<file path="src/rtl/bus_arbiter_if.sv">
// Bundle of the arbiter's request, grant and status signals for the shared system bus.
// Latency: none, wires only.
// Backpressure: requests are held as levels until the matching grant is observed.
interface bus_arbiter_if #(
  parameter int NCH = 4
);
  logic           breq_;
  logic           bgrt_;
  logic [NCH-1:0] chreq_;
  logic [NCH-1:0] chburst;
  logic           eop_;
  logic [NCH-1:0] chgrt_;
  logic           busy;
  logic [2:0]     owner;

  // Requester side: the processor, the DMA channels and the DMA engine.
  modport master (
    output breq_, chreq_, chburst, eop_,
    input  bgrt_, chgrt_, busy, owner
  );

  // Arbiter side.
  modport slave (
    input  breq_, chreq_, chburst, eop_,
    output bgrt_, chgrt_, busy, owner
  );
endinterface

</file>
<file path="src/rtl/bus_arbiter.sv">
// Hands the shared bus to the processor or one DMA channel (round-robin), with a one-cycle dead slot per hand-over.
// Latency: a request sampled at edge n is granted after edge n; a release sampled at edge n frees the bus after edge n.
// Backpressure: requesters hold their level until granted; single-mode channels are cut after MAX_TENURE cycles if others wait.
module bus_arbiter #(
  parameter int NCH        = 4,
  parameter int MAX_TENURE = 16,
  parameter int CPU_PRI    = 1
) (
  input logic          clk,
  input logic          reset_,
  bus_arbiter_if.slave bus
);
  localparam int IW = (NCH > 1) ? $clog2(NCH) : 1;
  typedef logic [IW-1:0] idx_t;
  typedef enum logic [1:0] {IDLE, CPU, DMA, TURN} state_t;
  localparam logic [7:0] TEN_LAST = 8'(MAX_TENURE - 1);

  state_t     state, state_nxt;
  idx_t       idx, rr_ptr, ch_win;
  logic [7:0] tenure;
  logic       burst;
  logic       ch_found, burst_win, take_ch;
  logic       cpu_req, own_req, others;

  assign cpu_req = !bus.breq_;

  // Round-robin pick: channels above rr_ptr first, then wrap around to 0..rr_ptr.
  always_comb begin
    ch_found  = 1'b0;
    ch_win    = '0;
    burst_win = 1'b0;
    for (int j = 0; j < NCH; j++) begin
      if (!ch_found && !bus.chreq_[j] && idx_t'(j) > rr_ptr) begin
        ch_found = 1'b1;
        ch_win   = idx_t'(j);
      end
    end
    for (int j = 0; j < NCH; j++) begin
      if (!ch_found && !bus.chreq_[j] && idx_t'(j) <= rr_ptr) begin
        ch_found = 1'b1;
        ch_win   = idx_t'(j);
      end
    end
    for (int j = 0; j < NCH; j++) begin
      if (idx_t'(j) == ch_win) burst_win = bus.chburst[j];
    end
  end

  // Owner's own request level, and whether anybody else is waiting for the bus.
  always_comb begin
    own_req = 1'b0;
    others  = cpu_req;
    for (int j = 0; j < NCH; j++) begin
      if (idx_t'(j) == idx) own_req = !bus.chreq_[j];
      else if (!bus.chreq_[j]) others = 1'b1;
    end
  end

  // Next-state: IDLE and TURN both arbitrate; owners release into the TURN dead slot.
  always_comb begin
    state_nxt = state;
    take_ch   = 1'b0;
    case (state)
      IDLE, TURN: begin
        state_nxt = IDLE;
        if (cpu_req && (CPU_PRI != 0 || !ch_found)) begin
          state_nxt = CPU;
        end else if (ch_found) begin
          state_nxt = DMA;
          take_ch   = 1'b1;
        end
      end
      CPU: if (!cpu_req) state_nxt = TURN;
      DMA: begin
        if (!own_req || !bus.eop_ || (!burst && tenure == TEN_LAST && others))
          state_nxt = TURN;
      end
      default: state_nxt = IDLE;
    endcase
  end

  // State, granted index, round-robin pointer, latched mode and saturating tenure counter.
  always_ff @(posedge clk or negedge reset_) begin
    if (!reset_) begin
      state  <= IDLE;
      idx    <= '0;
      rr_ptr <= idx_t'(NCH - 1);
      tenure <= '0;
      burst  <= 1'b0;
    end else begin
      state <= state_nxt;
      if (take_ch) begin
        idx    <= ch_win;
        rr_ptr <= ch_win;
        burst  <= burst_win;
        tenure <= '0;
      end else if (state == DMA && tenure != TEN_LAST) begin
        tenure <= tenure + 8'd1;
      end
    end
  end

  // Outputs decode straight from the state and index flops, so reset drops them immediately.
  always_comb begin
    bus.bgrt_ = (state != CPU);
    bus.busy  = (state == CPU) || (state == DMA);
    bus.owner = 3'd0;
    for (int j = 0; j < NCH; j++) begin
      bus.chgrt_[j] = !(state == DMA && idx == idx_t'(j));
    end
    if (state == CPU) bus.owner = 3'd1;
    else if (state == DMA) bus.owner = 3'd2 + 3'(idx);
  end
endmodule

</file>
<file path="src/flat_wrapper.sv">
// flat-port wrapper written by rule: the top's interface ports become plain ports
module bus_arbiter_flat 
#(
  parameter int NCH        = 4,
  parameter int MAX_TENURE = 16,
  parameter int CPU_PRI    = 1
)
  (clk, reset_, bus_breq_, bus_chreq_, bus_chburst, bus_eop_, bus_bgrt_, bus_chgrt_, bus_busy, bus_owner);
  bus_arbiter_if #(.NCH(NCH)) bus_i ();
  input logic clk;
  input logic reset_;
  input wire logic [$bits(bus_i.breq_)-1:0] bus_breq_;
  input wire logic [$bits(bus_i.chreq_)-1:0] bus_chreq_;
  input wire logic [$bits(bus_i.chburst)-1:0] bus_chburst;
  input wire logic [$bits(bus_i.eop_)-1:0] bus_eop_;
  output wire logic [$bits(bus_i.bgrt_)-1:0] bus_bgrt_;
  output wire logic [$bits(bus_i.chgrt_)-1:0] bus_chgrt_;
  output wire logic [$bits(bus_i.busy)-1:0] bus_busy;
  output wire logic [$bits(bus_i.owner)-1:0] bus_owner;
  assign bus_i.breq_ = bus_breq_;
  assign bus_i.chreq_ = bus_chreq_;
  assign bus_i.chburst = bus_chburst;
  assign bus_i.eop_ = bus_eop_;
  assign bus_bgrt_ = bus_i.bgrt_;
  assign bus_chgrt_ = bus_i.chgrt_;
  assign bus_busy = bus_i.busy;
  assign bus_owner = bus_i.owner;
  bus_arbiter #(.NCH(NCH), .MAX_TENURE(MAX_TENURE), .CPU_PRI(CPU_PRI)) u_core (.clk(clk), .reset_(reset_), .bus(bus_i));
endmodule
</file>
<file path="config.mk">
export PLATFORM = asap7
export DESIGN_NAME = bus_arbiter_flat
export DESIGN_NICKNAME = d
export VERILOG_FILES = /design/src/rtl/bus_arbiter_if.sv /design/src/rtl/bus_arbiter.sv /design/src/flat_wrapper.sv
export SDC_FILE = /design/constraint.sdc
export NUM_CORES = 1
export LEC_CHECK = 0
export BUFFER_PORTS_ARGS = -buffer_cell BUFx2_ASAP7_75t_R
export CELL_PAD_IN_SITES_DETAIL_PLACEMENT = 0
export CELL_PAD_IN_SITES_GLOBAL_PLACEMENT = 1
export CORE_MARGIN = 1.5
export CORE_UTILIZATION = 47
export CORNER = TC
export DETAILED_ROUTE_END_ITERATION = 12
export HOLD_SLACK_MARGIN = 6.0
export PLACE_DENSITY_LB_ADDON = 0.15
export SLEW_MARGIN = 20
export SYNTH_ARGS = -nofsm -noshare
export SYNTH_HDL_FRONTEND = slang
export SYNTH_SLANG_ARGS = --single-unit
</file>
<file path="constraint.sdc">
# times in ps, capacitances in fF
create_clock -name clk -period 720 [get_ports clk]
set_input_delay 108 -clock clk [delete_from_list [all_inputs] [get_ports clk]]
set_output_delay 108 -clock clk [all_outputs]
set_load 2 [all_outputs]
</file>
======== After elaboration in Yosys (flattened, before gate mapping) ========
Index checks and enable logic that the tools add are counted.
storage, ports and cells
  flip-flop bits (word level) ............. 15
  input port bits ......................... 12
  output and inout port bits .............. 9
  word-level logic and storage cells ...... 118
cells by class
  add/subtract/negate cells ............... 2
  order comparisons ....................... 6
  equal/unequal tests ..................... 17
  multiplexer cells ....................... 42
  reductions and logical operators ........ 46
operator list
  cell                                                           number
  two-way mux 1 bit                                              27
  two-way mux 2 bit                                              10
  logical AND 1 bit                                              19
  zero test 1 bit                                                18
  two-way mux 8 bit                                              2
  adder 8 x 1 -> 8 bit, second input constant                    1
  == test 2 bit, first input constant                            4
  == test 2 bit, second input constant                           4
  == test 8 x 4 -> 1 bit, second input constant                  1
  != test 8 x 4 -> 1 bit, second input constant                  1
  zero test 2 bit                                                3
  two-way mux 3 bit                                              2
  one-hot mux 2 bit (3 select lines)                             1
  == test 1 x 2 -> 1 bit, first input constant                   2
  == test 2 x 1 -> 1 bit, second input constant                  2
  > comparator 2 bit, first input constant                       2
  less-or-equal comparator 2 bit, first input constant           2
  != test 2 x 1 -> 1 bit, second input constant                  2
  adder 2 x 2 -> 3 bit, first input constant                     1
  logical OR 1 bit                                               3
  > comparator 1 x 2 -> 1 bit, first input constant              1
  less-or-equal comparator 1 x 2 -> 1 bit, first input constant  1
  != test 2 bit, second input constant                           1
  AND reduction 2 bit                                            1
  2 further kinds                                                2

======== Longest topological paths before layout ========
Gate-level depths: netlist of the first run.
  depth in word-level cells ............... 31
  depth in mapped cells ................... 6
  mapped depth without buffers ............ 5

======== Least setup slack after synthesis of the first run ========
No wires, ideal clock.
  path kind ............................... register to output
  start ................................... reg u_core.state[1]
  end ..................................... out bus_chgrt_[0]
  arrival ................................. 166.5 ps
  data required time ...................... 612.0 ps
  setup slack ............................. 445.5 ps
  stages on the path, launching flop included .. 5
  path through ............................ DFFASRHQNx1 > INVx1 > AND3x1 > BUFx2 > NAND2x1
between the ends
  longest elaborated chain between the ends .. 3
ends and longest elaborated chain
  item                      line                text
  start: declaration        bus_arbiter.sv:18   state_t state, state_nxt;
  start signal: assignment  bus_arbiter.sv:91   state <= state_nxt;
  == test 2 bit             bus_arbiter.sv:109  bus.chgrt_[j] = !(state == DMA && idx == idx_t'(j));
  logical AND 1 bit         bus_arbiter.sv:109
  zero test 1 bit           bus_arbiter.sv:109
  end: declaration          flat_wrapper.sv:17  output wire logic [$bits(bus_i.chgrt_)-1:0] bus_chgrt_;
Every way passes these cells.

======== Worst setup path in the final report of the first run ========
  start ................................... reg u_core.idx[0]
  end ..................................... out bus_chgrt_[1]
between the ends
  longest elaborated chain between the ends .. 3
ends and longest elaborated chain
  item                      line                text
  start: declaration        bus_arbiter.sv:19   idx_t idx, rr_ptr, ch_win;
  start signal: assignment  bus_arbiter.sv:93   idx <= ch_win;
  == test 2 x 1 -> 1 bit    bus_arbiter.sv:109
  logical AND 1 bit         bus_arbiter.sv:109
  zero test 1 bit           bus_arbiter.sv:109
Every way passes these cells.

==> qor.csv, run 1 <==
stage,metric,value,unit
clock_network,CTS tree,done,
floorplanning,Core ar.,30.6,um2
worst_setup_path,Worst EP required,612,ps
routing,DRT Wirelength,279,um
final_layout,ratio of cells with drive above 1 in the final layout,0.291,
routing,via count,1131,
clock_network,CTS Buffer Depth,2,
power,worst vdd ir,4330,uV
synth,yosys warns,1,
floorplanning,Starting Density,0.504,
synth,synth unique cells,28,
worst_setup_path,Worst Setup Path Type,register to output pin,
global_route,first-pass GRT wire length,474,um
job,Max-Cap Viols,0,
clock_network,H-tree lvl count,1,
clock_network,Post-CTS Hold Fix Bufs,0,
floorplanning,Die Ht,8.73,um
timing,# setup viols final,0,
final_layout,"commonest non-fill, non-tap cells in the layout","BUFx2 (24), NAND2x1 (15), DFFASRHQNx1 (15), TIEHIx1 (15)",
global_route,M2 Use GR,0.104,
power,Pwr Density,6380,nW/um2
floorplanning,die width,8.73,um
placement,Final GP Congestion,0.490,
hold_path,hold crit path type,register to register,
clock_network,"Clk Latency, worst-skew pair",43,ps
global_route,largest net degree at the start of global routing,16,
final_layout,Synth-to-Final Area Change,21.0,%
timing,actual slew at the worst max-slew pin,93.9,ps
clock_network,post-CTS sizing,0,
clock_network,total CTS buffers,3,
power,Leak Pwr,12.5,nW
worst_setup_path,critical path arrival,233,ps
worst_setup_path,Crit Path Max Fanout,10,
final_layout,"commonest non-fill, non-tap cell in the layout",BUFx2,
global_route,total congestion overflow,0,
timing,Final Hold Violating Endpoints,0,
timing,Final min period,341,ps
placement,HPWL after DPL,227,um
placement,Port Buffers,20,
synth,Synth Instances,116,
timing,unrepaired setup endpoints after global routing,no,
synth,post-synthesis sequential area ratio,0.369,
timing,Setup TNS,0,ps
global_route,M3 usage,0.0851,
routing,DRT Pass-1 Iters,3,
worst_setup_path,Setup crit end kind,output pin,
global_route,vias in the first global route,1102,
routing,DR vias/cell,5.92,
run_status,status,"finished, final reports clean",
timing,Setup Skew,3.49,ps
clock_network,"Clk pin slew, worst setup/hold paths",26,ps
routing,DR iter-0 viols,32,
final_layout,post-layout net count,164,
floorplanning,die area,76.2,um2
synth,average size of a mapped cell,0.133,um2
timing,final worst path period share,0.473,
worst_setup_path,Worst Setup Start Kind,register,
floorplanning,FP Rows,20,
timing,max_slew headroom,0.706,
floorplanning,I/O pins,21,
final_layout,Post-Layout Cell Count,191,
clock_network,Post-CTS Setup Repair Bufs,0,
placement,Inst Count DP,187,
power,Pwr Total,0.119,mW
routing,"antenna viol nets, final",0,
clock_network,Clock Tree Root,BUFx2,
timing,Slew Limit Fails,0,
synth,synthesized area,15.4,um2
timing,Fmax achieved,2940,MHz
routing,DR DRC count,0,
routing,DR WL/cell,1.46,um
synth,#FFs+latches synth,15,
global_route,GRT Total Usage,0.0459,
global_route,Top Usage Layer GRT,M2,
final_layout,Antenna Diode Count,0,
global_route,M4 Resource Use GR,0.0212,
timing,hold slack,64.8,ps
clock_network,Clock Sinks,15,
## stage by stage
stage               area (um2)   util  setup WS, ps
floorplan                 16.0      -           445
global placement          18.4  0.600           432
detailed placement        18.4  0.600           428
CTS                       18.7  0.610           378
global route              18.7  0.610           370
finish                    18.7  0.610           379
## synth_stat cells (all sizes together)
library cell,n,area [um2]
BUF,3,0.292
AO31,1,0.233
INV,12,0.539
OAI21,9,1.05
AO221,4,0.583
AO32,2,0.233
OA211,2,0.233
AND3,11,0.962
AND2,6,0.583
OA21,2,0.204
NOR2,6,0.583
OR2,3,0.262
AO21,6,0.525
AND4,2,0.204
DFFASRHQN,15,5.69
TIEHI,1,0.0437
XNOR2,1,0.175
NAND3,1,0.160
NAND2,16,1.46
XOR2,3,0.481
OR3,7,0.612
OR5,1,0.117
OR4,2,0.204
## final timing paths
| path | start | slack (ps) | end | cells after the start |
|---|---|---|---|---|
| max in group asynchronous | reset_ | 610 | u_core.rr_ptr[0] | 1 |
| min reg2reg | u_core.rr_ptr[1] | 65 | u_core.rr_ptr[1] | 1 |
| min in group asynchronous | reset_ | 65 | u_core.state[1] | 1 |
| min | u_core.rr_ptr[1] | 65 | u_core.rr_ptr[1] | 1 |
| max | u_core.idx[0] | 379 | bus_chgrt_[1] | 3 |
| max reg2reg | u_core.tenure[2] | 449 | u_core.tenure[7] | 5 |
## power breakdown
part	switching, mW	total [mW]	internal, mW	leakage, nW
Combinational	0.0342	0.0623	0.0281	9.80
Sequential	0.0131	0.0435	0.0303	2.38
Clock	0.00759	0.0132	0.00565	0.273
## area by class of cell
class,count,area (um2)
Timing Repair Buffer,20,1.46
Clock buffer,4,0.292
Fill cell,182,12.0
Inverter,12,0.539
Sequential cell,15,5.69
Multi-Input combinational cell,85,8.86
Tie cell,15,0.656
Tap cell,40,1.17
## logic make-up (layout without fill, tap and decap cells)
logic type      Yosys count  in the layout  share of synthesized area
other cells               1             15                    0.00284
flops                    15             15                      0.369
simple gates             55             55                      0.334
compound gates           26             26                      0.198
xor+xnor                  4              4                     0.0425
buf+inv                  15             36                     0.0539
## critical path, cell delays in order, from the launching register on
cell and delay (ps):
DFFASRHQNx1 99, INVx1 42, NAND2x1 23, BUFx2 25
## registers in the layout, indices dropped and copies added, names as in the netlist
signal / cells
u_core.rr_ptr: 2
u_core.burst: 1
u_core.idx: 2
u_core.state: 2
u_core.tenure: 8
## layer usage
layer,routed length (um),up-vias
M1,-,456
M2,112,610
M3,131,51
M4,25,14
M5,9,0
M6,0,0
M7,0,-
No activity file was read; power rests on OpenSTA's default activity.
==> run 2: changes to the inputs <==
--- a/config.mk
+++ b/config.mk
@@ -9,7 +9,7 @@
 export CELL_PAD_IN_SITES_DETAIL_PLACEMENT = 0
 export CELL_PAD_IN_SITES_GLOBAL_PLACEMENT = 1
 export CORE_MARGIN = 1.5
-export CORE_UTILIZATION = 47
+export CORE_UTILIZATION = 44
 export CORNER = TC
 export DETAILED_ROUTE_END_ITERATION = 12
 export HOLD_SLACK_MARGIN = 6.0
==> constraint.sdc (replaced) <==
# times in ps, capacitances in fF
create_clock -name clk -period 350 [get_ports clk]
set_input_delay 52.5 -clock clk [delete_from_list [all_inputs] [get_ports clk]]
set_output_delay 52.5 -clock clk [all_outputs]
set_load 2 [all_outputs]
==> run 2 against run 1 <==
  * Clock skew up 0.23 ps
  * Utilization down 4.5 points
  * Critical path type unchanged
  * Hold slack worse by 56 ps
  * Largest cell class unchanged
  * First-iteration DRC count down 47%
  * Sequential cell count unchanged
==> qor.csv, run 2 (same netlist as run 1, synthesis figures left out) <==
stage,metric,value,unit
routing,DR WL/cell,1.49,um
placement,Final GP Congestion,0.478,
timing,# setup viols final,0,
routing,WL M4,23,um
power,combinational fraction of design power,0.504,
clock_network,"Clk pin slew, worst setup/hold paths",28,ps
timing,Final Hold Violating Endpoints,0,
global_route,vias in the first global route,1046,
worst_setup_path,Setup crit end kind,output pin,
global_route,total congestion overflow,0,
final_layout,"commonest non-fill, non-tap cell in the layout",BUFx2,
timing,Setup Skew,3.72,ps
global_route,first-pass GRT wire length,473,um
clock_network,H-tree lvl count,1,
timing,final worst path period share,0.826,
clock_network,CTS Buffer Depth,2,
final_layout,max reg flops,8,
clock_network,post-CTS sizing,0,
routing,Top Metal Used,M5,
floorplanning,die width,8.92,um
timing,actual slew at the worst max-slew pin,92.0,ps
clock_network,total CTS buffers,3,
power,clock power share,0.146,
routing,DR vias/cell,5.90,
floorplanning,die area,79.6,um2
worst_setup_path,Worst EP required,298,ps
worst_setup_path,critical path arrival,236,ps
floorplanning,Core ar.,33.4,um2
floorplanning,FP Rows,21,
clock_network,"Clk Latency, worst-skew pair",44,ps
power,worst vdd ir,9450,uV
worst_setup_path,Worst Setup Start Kind,register,
power,Sw Ratio,0.447,
final_layout,fin util,0.565,
timing,Fmax achieved,3460,MHz
power,Pwr Density,13500,nW/um2
worst_setup_path,Crit Path Max Fanout,5,
timing,Slew Limit Fails,0,
worst_setup_path,R2R setup slack,81,ps
routing,DRT Pass-1 Iters,3,
final_layout,post-layout net count,164,
clock_network,Post-CTS Hold Fix Bufs,0,
routing,M2 WL,124,um
routing,DR DRC count,0,
power,Switching Power,0.114,mW
placement,Port Buffers,20,
power,Seq pwr share,0.350,
final_layout,# fillers,192,
timing,Setup TNS,0,ps
final_layout,ratio of cells with drive above 1 in the final layout,0.291,
routing,"antenna viol nets, final",0,
floorplanning,Die Ht,8.92,um
final_layout,"commonest non-fill, non-tap cells in the layout","BUFx2 (23), NAND2x1 (15), DFFASRHQNx1 (15), TIEHIx1 (15)",
global_route,largest net degree at the start of global routing,16,
final_layout,Antenna Diode Count,0,
routing,M3 wire length,128,um
timing,hold slack,8.79,ps
clock_network,Clock Tree Root,BUFx2,
clock_network,Post-CTS Setup Repair Bufs,0,
job,Max-Cap Viols,0,
final_layout,Reg with most FFs,u_core.tenure,
clock_network,CTS tree,done,
timing,Final min period,289,ps
floorplanning,I/O pins,21,
worst_setup_path,Worst Setup Path Type,register to output pin,
routing,via count,1138,
timing,unrepaired setup endpoints after global routing,no,
final_layout,Synth-to-Final Area Change,22.2,%
placement,HPWL after DPL,234,um
clock_network,Clock Sinks,15,
hold_path,hold crit path type,primary input to asynchronous set/reset pin,
timing,max_slew headroom,0.713,
power,Int Pwr,0.141,mW
floorplanning,Starting Density,0.462,
power,Leak Pwr,12.7,nW
routing,DRT Wirelength,287,um
routing,DR iter-0 viols,17,
global_route,GRT Total Usage,0.0459,
run_status,status,"finished, final reports clean",
run 2: changes by cell type in the layout (fill, tap and decap cells not counted):
cell    delta
BUFx10     +1
BUFx2      -1
run 2: layout make-up:
cell class | instances | area [um2] | share of cell area
multi-input cells | 85 | 8.86 | 0.470
flip-flops and latches | 15 | 5.69 | 0.302
repair buffers | 20 | 1.46 | 0.0773
well taps | 42 | 1.22 | 0.0650
tie cells | 15 | 0.656 | 0.0348
inverters | 12 | 0.539 | 0.0286
clock buffers | 4 | 0.423 | 0.0224
run 2: worst max-delay path: stages, from the launching register on:
cell and delay (ps):
DFFASRHQNx1 81, INVx1 34, AND3x1 41, NAND2x1 11, BUFx2 24
run 2: layer usage:
layer  global-route usage  up-vias
M1                      -      455
M2                  0.112      622
M3                 0.0784       50
M4                 0.0198       11
M5                 0.0160        0
M6                      0        0
M7                      0        -
run 2: per-stage QoR:
stage / worst slack, ps / cells / area [um2] / total power [mW]
after floorplan: 93.3 / 130 / 16.0 / 0.198
after global placement: 90.3 / 189 / 18.4 / 0.218
after CTS: 61.0 / 193 / 18.9 / 0.256
after detailed placement: 87.5 / 189 / 18.4 / 0.219
final: 61.0 / 193 / 18.9 / 0.255
after global routing: 50.5 / 193 / 18.9 / 0.266
run 2: final timing paths:
| path | start | endpoint | depth (start not counted) |
|---|---|---|---|
| max | u_core.idx[1] | bus_chgrt_[2] | 4 |
| min | reset_ | u_core.tenure[2] | 1 |
| min reg2reg | u_core.rr_ptr[1] | u_core.rr_ptr[1] | 1 |
| max in group asynchronous | reset_ | u_core.rr_ptr[0] | 1 |
| max reg2reg | u_core.tenure[2] | u_core.tenure[7] | 5 |
| min in group clk | bus_breq_ | u_core.state[1] | 2 |
run 2: power by group through the flow:
stage                     logic (mW)  clock network (mW)  registers, mW
after floorplan                0.115                   0         0.0825
after global placement         0.128                   0         0.0900
after detailed placement       0.129                   0         0.0903
final                          0.128              0.0373         0.0891
after CTS                      0.130              0.0379         0.0890
after global routing           0.136              0.0398         0.0907
